<file path="src/rtl/mseq_pkg.sv">
// Shared definitions for the M-sequence modulation scheduler and its
// Signal_Modulation integration (pipeline latency must agree on both sides).
package mseq_pkg;

  localparam int MSEQ_PIPE_LAT = 8;

  typedef enum logic [1:0] {
    IDLE  = 2'd0,
    LOAD  = 2'd1,
    RUN   = 2'd2,
    DRAIN = 2'd3
  } mseq_state_e;

endpackage

</file>
<file path="src/rtl/mseq_valid_delay.sv">
// PIPE_LAT-deep {valid, last} delay line matching the mult/add/fix-to-float
// latency, so sig_valid/frame_last line up with Signal_Send.
module mseq_valid_delay
  import mseq_pkg::*;
#(
  parameter int PIPE_LAT = MSEQ_PIPE_LAT
) (
  input  logic clk,
  input  logic rst_n,
  input  logic in_vld,
  input  logic in_last,
  output logic out_vld,
  output logic out_last,
  output logic empty
);

  logic [PIPE_LAT:1] vld_pipe;
  logic [PIPE_LAT:1] last_pipe;
  logic              occupied;

  always_ff @(posedge clk or negedge rst_n) begin
    if (!rst_n) begin
      vld_pipe  <= '0;
      last_pipe <= '0;
    end else begin
      vld_pipe[1]  <= in_vld;
      last_pipe[1] <= in_vld & in_last;
      for (int i = 2; i <= PIPE_LAT; i++) begin
        vld_pipe[i]  <= vld_pipe[i-1];
        last_pipe[i] <= last_pipe[i-1];
      end
    end
  end

  // empty means the line holds nothing after the coming edge: the output
  // stage is leaving anyway, so only the input and inner stages matter.
  // This lets a registered done land right after the final sig_valid.
  always_comb begin
    occupied = in_vld;
    for (int i = 1; i < PIPE_LAT; i++) occupied = occupied | vld_pipe[i];
  end

  assign empty    = ~occupied;
  assign out_vld  = vld_pipe[PIPE_LAT];
  assign out_last = last_pipe[PIPE_LAT];

endmodule

</file>
<file path="src/rtl/mseq_mod_scheduler.sv">
// Frame sequencer: latches gain K per run, paces the M-sequence generator
// (reseed + advance) and produces valid/last aligned to Signal_Send.
module mseq_mod_scheduler
  import mseq_pkg::*;
#(
  parameter int OUTPUT_DATA_WIDTH = 16,
  parameter int PIPE_LAT          = MSEQ_PIPE_LAT,
  parameter int LEN_WIDTH         = 16
) (
  input  logic                         MSEQ_clk,
  input  logic                         MSEQ_rst_n,
  input  logic                         start,
  input  logic                         stop,
  input  logic [OUTPUT_DATA_WIDTH-1:0] cfg_k,
  input  logic [LEN_WIDTH-1:0]         cfg_len,
  input  logic [7:0]                   cfg_frames,
  output logic [OUTPUT_DATA_WIDTH-1:0] para_K,
  output logic                         mseq_load,
  output logic                         mseq_en,
  output logic                         sig_valid,
  output logic                         frame_last,
  output logic                         busy,
  output logic                         done,
  output logic                         err_cfg
);

  mseq_state_e          state;
  logic [LEN_WIDTH-1:0] len_q;
  logic [LEN_WIDTH-1:0] cnt;
  logic [7:0]           frames_q;
  logic                 frame_end;
  logic                 tag;
  logic                 drained;

  assign frame_end = (cnt == len_q - 1'b1);
  // A stop cuts the frame short: the sample already on the wire becomes last.
  assign tag       = mseq_en & (frame_end | stop);

  always_ff @(posedge MSEQ_clk or negedge MSEQ_rst_n) begin
    if (!MSEQ_rst_n) begin
      state     <= IDLE;
      len_q     <= '0;
      cnt       <= '0;
      frames_q  <= '0;
      para_K    <= '0;
      mseq_load <= 1'b0;
      mseq_en   <= 1'b0;
      busy      <= 1'b0;
      done      <= 1'b0;
      err_cfg   <= 1'b0;
    end else begin
      mseq_load <= 1'b0;
      done      <= 1'b0;
      err_cfg   <= 1'b0;
      case (state)
        IDLE: begin
          if (start && !stop) begin
            if (cfg_len == '0) begin
              err_cfg <= 1'b1;
            end else begin
              para_K    <= cfg_k;
              len_q     <= cfg_len;
              frames_q  <= cfg_frames;
              mseq_load <= 1'b1;
              busy      <= 1'b1;
              state     <= LOAD;
            end
          end
        end
        LOAD: begin
          cnt <= '0;
          if (stop) begin
            state <= DRAIN;
          end else begin
            mseq_en <= 1'b1;
            state   <= RUN;
          end
        end
        RUN: begin
          if (stop || frame_end) begin
            mseq_en <= 1'b0;
            // frames_q == 0 is continuous mode and never decrements
            if (frames_q != 8'd0) frames_q <= frames_q - 8'd1;
            if (!stop && frames_q != 8'd1) begin
              mseq_load <= 1'b1;
              state     <= LOAD;
            end else begin
              state <= DRAIN;
            end
          end else begin
            cnt <= cnt + 1'b1;
          end
        end
        DRAIN: begin
          if (drained) begin
            done  <= 1'b1;
            busy  <= 1'b0;
            state <= IDLE;
          end
        end
        default: state <= IDLE;
      endcase
    end
  end

  mseq_valid_delay #(
    .PIPE_LAT (PIPE_LAT)
  ) u_dly (
    .clk      (MSEQ_clk),
    .rst_n    (MSEQ_rst_n),
    .in_vld   (mseq_en),
    .in_last  (tag),
    .out_vld  (sig_valid),
    .out_last (frame_last),
    .empty    (drained)
  );

endmodule

</file>
<file path="config.mk">
export PLATFORM = ihp-sg13g2
export DESIGN_NAME = mseq_mod_scheduler
export DESIGN_NICKNAME = d
export VERILOG_FILES = /design/src/rtl/mseq_pkg.sv /design/src/rtl/mseq_valid_delay.sv /design/src/rtl/mseq_mod_scheduler.sv
export SDC_FILE = /design/constraint.sdc
export NUM_CORES = 1
export LEC_CHECK = 0
export ABC_AREA = 1
export BUFFER_PORTS_ARGS = -buffer_cell sg13g2_buf_1
export CAP_MARGIN = 15
export CORE_MARGIN = 20
export CORE_UTILIZATION = 35
export DETAILED_ROUTE_END_ITERATION = 8
export PLACE_DENSITY = 0.62
export SLEW_MARGIN = 20
export SYNTH_ARGS = -nofsm -noshare
export SYNTH_HDL_FRONTEND = slang
export SYNTH_SLANG_ARGS = --single-unit
</file>
<file path="constraint.sdc">
create_clock -name MSEQ_clk -period 4.5 [get_ports MSEQ_clk]
set_input_delay 0.9 -clock MSEQ_clk [delete_from_list [all_inputs] [get_ports MSEQ_clk]]
set_output_delay 0.9 -clock MSEQ_clk [all_outputs]
set_load 0.005 [all_outputs]
</file>
==> out/results.md <==
* **power share of the sequential group** 0.524
* **number of cells on the worst hold path** 0
* **buffer type at the clock tree root** buf_8
* **vias in the first global route** 3210
* **worst clock skew** 0.00708 ns
* **area added between synthesis and finish** 18.4%
* **Switching Power** 599 uW
* **cell area after technology mapping** 7110 um2
* **critical path startpoint category** flop
* **violations in the final reports** max-fanout violations
* **worst hold margin** 0.190 ns
* **minimum clock period after layout** 2.68 ns
* **Post-route DRC** 0
* **xor and xnor area share after synthesis** 0.0306
* **final setup violation count** 0
* **Core Box Area** 19900 um2
* **GP Congestion** 0.530
* **Setup Fix Bufs, Post-CTS** 0
* **maximum fanout encountered on the critical timing path** 8
* **final clock period utilization by the worst path** 0.595
* **number of standard-cell rows in the floorplan** 37
* **destination of the worst register-to-register timing path** cnt[5]$_DFFE_PN0P_
* **number of levels in the clock H-tree** 4
* **area of the die** 33300 um2
* **Final Net Count** 593
* **number of buffers created by CTS** 17
* **Logic pwr share** 0.190
* **type of destination of the critical path** flop
* **actual transition at the worst max-transition pin** 0.313 ns
* **area of all sequential standard cells** 3870 um2
* **unrepaired setup endpoints after global routing** false
* **R2R Path Start** len_q[1]$_DFFE_PN0P_
* **Internal Pwr Total** 2.03 mW
* **floorplan die height** 183 um
* **number of fill cells in the layout** 1194
* **simple-gate portion of the synthesized area** 0.275
* **max-slew violation count** 0
* **critical-path cell list** nor2_2, nand3_1, nor3_2, nand3_1, nor3_2, nand3_1, nor2_2, nand2_2, a21oi_1, nand2_1, nand2_1, nand3_1, nand3_1, buf_1, buf_1, buf_1, nand3_1, nand2_1
* **GR Util All Layers** 0.0517
* **mux cell area share after synthesis** 0.0510
* **origin of the worst min-delay path** u_dly.last_pipe[2]$_DFF_PN0_
* **clock tree from TritonCTS** done
* **vias per cell** 5.71
* **Min-Delay Path Class** reg2reg
* **switching fraction of total power** 0.228
* **quantity of hold-fixing buffers added after cts** 0
* **width of the die** 183 um
* **complex-gate fraction of the synthesized area** 0.0462
* **final hold violation count** 0
* **result of the run** complete, but fails checks
* **quantity of I/O buffers inserted on ports** 66
* **Synthesized Nets** 492
* **pin count of the biggest net entering global routing** 17
* **initial antenna violation count** 0
* **FF+latch count, synth** 79
* **portion of total power attributed to the clock network** 0.286
* **starting DRC count in detailed routing** 132
* **average cell area after synthesis** 15.9 um2
* **depth of the worst register-to-register path** 18
* **library cells used by synthesis** 25
* **number of warnings issued by yosys** 1
* **Ports** 67
* **Worst path max stage delay** 0.22 ns
* **Fmax achieved** 374 MHz
* **slowest cell on the critical path** dfrbpq_1
* **number of buffers on the longest clock path** 2
* **power density normalized to cell area** 312 nW/um2
* **clock sink count** 79
* **antenna cell count** 0
* **relative max-transition margin** 0.875
* **clock-pin slew on the worst setup and hold paths** 0.03 ns
* **insertion delay of the later-clocked pin in the worst-skew pair** 0.29 ns
* **minimum setup slack among reg-to-reg paths** 1.82 ns
* **leak pwr** 767 nW
* **number of gates resized after CTS** 0
* **pins over their fanout limit** 1
* **Routed Antenna Nets** 0
* **Setup TNS Final** 0 ns
* **DR vias** 3130
* **worst hold endpoint** u_dly.last_pipe[3]$_DFF_PN0_
* **area of the multi-input gates** 2860 um2
* **router iterations before antenna repair** 4
* **share of post-route cells with drive strength above 1** 0.0438
* **Final HPWL DP** 9.75 mm
* **cell count after synthesis** 448
* **Data arrival, critical path** 2.84 ns
* **average wire per standard cell** 22.6 um
* **CP Class** reg2reg
* **data required time at the worst endpoint** 4.67 ns
* **largest family of logic cells by synthesized area** simple AND/OR/NAND/NOR gates
* **Most common cell on crit path** nand3_1
* **total of max-cap violations** 0
* **sum of overflow across all layers after global routing** 0
* **Max rail drop VDD** 1.82 mV
* **wire length of the first global-routing pass** 19.9 mm
* **WL final** 12.4 mm
* **portion of the post-synthesis area used by sequential elements** 0.544
* **starting density of the core** 0.358
* **number of well taps** 0
## worst max-delay path by stage
stage                    startpoint  slack, ns                      to  depth (start not counted)
2_1_floorplan           cfg_len[10]       2.47    len_q[1]$_DFFE_PN0P_                          6
3_3_place_gp             cfg_len[3]       1.74    len_q[6]$_DFFE_PN0P_                         10
3_5_place_dp             cfg_len[3]       1.70  para_K[14]$_DFFE_PN0P_                          8
4_1_cts        len_q[1]$_DFFE_PN0P_       1.84      cnt[5]$_DFFE_PN0P_                         18
5_1_grt        len_q[1]$_DFFE_PN0P_       1.49      cnt[5]$_DFFE_PN0P_                         18
6_report       len_q[1]$_DFFE_PN0P_       1.82      cnt[5]$_DFFE_PN0P_                         18
## stage by stage
stage | power (mW) | worst slack [ns] | instances | utilization | cell area (um2)
after floorplan | 1.72 | 2.47 | 448 | - | 7110
after global placement | 1.87 | 1.74 | 530 | 0.386 | 7670
after detailed placement | 1.88 | 1.70 | 530 | 0.386 | 7670
after CTS | 2.65 | 1.84 | 548 | 0.424 | 8420
after global routing | 2.76 | 1.49 | 548 | 0.424 | 8420
final | 2.63 | 1.82 | 548 | 0.424 | 8420
## layout by cell type, fill, tap and decap left out
cell type | netlist | layout
nor2b_1 | 6 | 6
inv_1 | 43 | 44
nor2_1 | 54 | 54
xnor2_1 | 12 | 12
buf_16 | 0 | 16
a21o_1 | 2 | 2
nor3_1 | 16 | 16
nand2_2 | 3 | 3
nand3_1 | 38 | 38
nor4_1 | 8 | 8
nor3_2 | 2 | 2
nor2_2 | 2 | 2
a22oi_1 | 2 | 2
buf_1 | 10 | 96
dfrbpq_1 | 79 | 79
and2_1 | 1 | 1
nand4_1 | 4 | 4
xor2_1 | 3 | 3
mux2_1 | 20 | 20
nand2_1 | 103 | 103
o21ai_1 | 9 | 9
a21oi_1 | 22 | 22
nand2b_1 | 5 | 5
buf_8 | 2 | 1
## worst max-delay path, delay by kind of cell (launching register included)
family,cells,cell delay (ns)
simple gates,14,1.76
buf+inv,3,0.51
flops,1,0.22
compound gates,1,0.08
## cells by family after synthesis
| kind of cell | count (synthesis) |
|---|---|
| xor+xnor | 15 |
| mux | 20 |
| simple gates | 242 |
| compound gates | 35 |
| flops | 79 |
| buf+inv | 57 |
## cells in the mapped netlist
cell type  count  area [um2]
buf_1         10        72.6
nand4_1        4        43.5
nor2_1        54         392
a22oi_1        2        21.7
o21ai_1        9        81.6
nand2_1      103         748
a21o_1         2        25.4
buf_8          2        47.2
nand2b_1       5        45.4
nand2_2        3        32.7
nor2_2         2        21.8
a21oi_1       22         200
nor3_2         2        32.7
dfrbpq_1      79        3870
xor2_1         3        43.5
nor4_1         8        87.1
buf_2          1        9.07
mux2_1        20         363
nor2b_1        6        54.4
nor3_1        16         145
nand3_1       38         345
buf_4          1        14.5
xnor2_1       12         174
and2_1         1        9.07
inv_1         43         234
## area by class of cell
| class | count | share of cell area |
|---|---|---|
| timing repair buffer | 96 | 0.0827 |
| clock buffer | 17 | 0.0890 |
| inverter | 43 | 0.0278 |
| clock inverter | 1 | 0.000646 |
| sequential | 79 | 0.460 |
| multi-input combinational | 312 | 0.340 |
## metal layers
metal,global-route usage,share of wire,wire length (um)
Metal2,0.130,0.52,6500
Metal3,0.0828,0.46,5750
Metal4,0,0.010,129
Metal5,0,0,0
## power groups by stage
stage | clock network [mW] | logic [mW] | registers (mW)
after global placement | 0 | 0.494 | 1.38
after floorplan | 0 | 0.360 | 1.36
after detailed placement | 0 | 0.502 | 1.38
after global routing | 0.789 | 0.570 | 1.40
after CTS | 0.762 | 0.506 | 1.38
final | 0.752 | 0.499 | 1.38
## registers in the layout (all words and copies together) (netlist names), 2 cells and up
signal,flops
cnt,16
len_q,16
para_K,16
frames_q,8
u_dly.last_pipe,8
u_dly.vld_pipe,8
state,2
No activity file was read; power rests on OpenSTA's default activity.
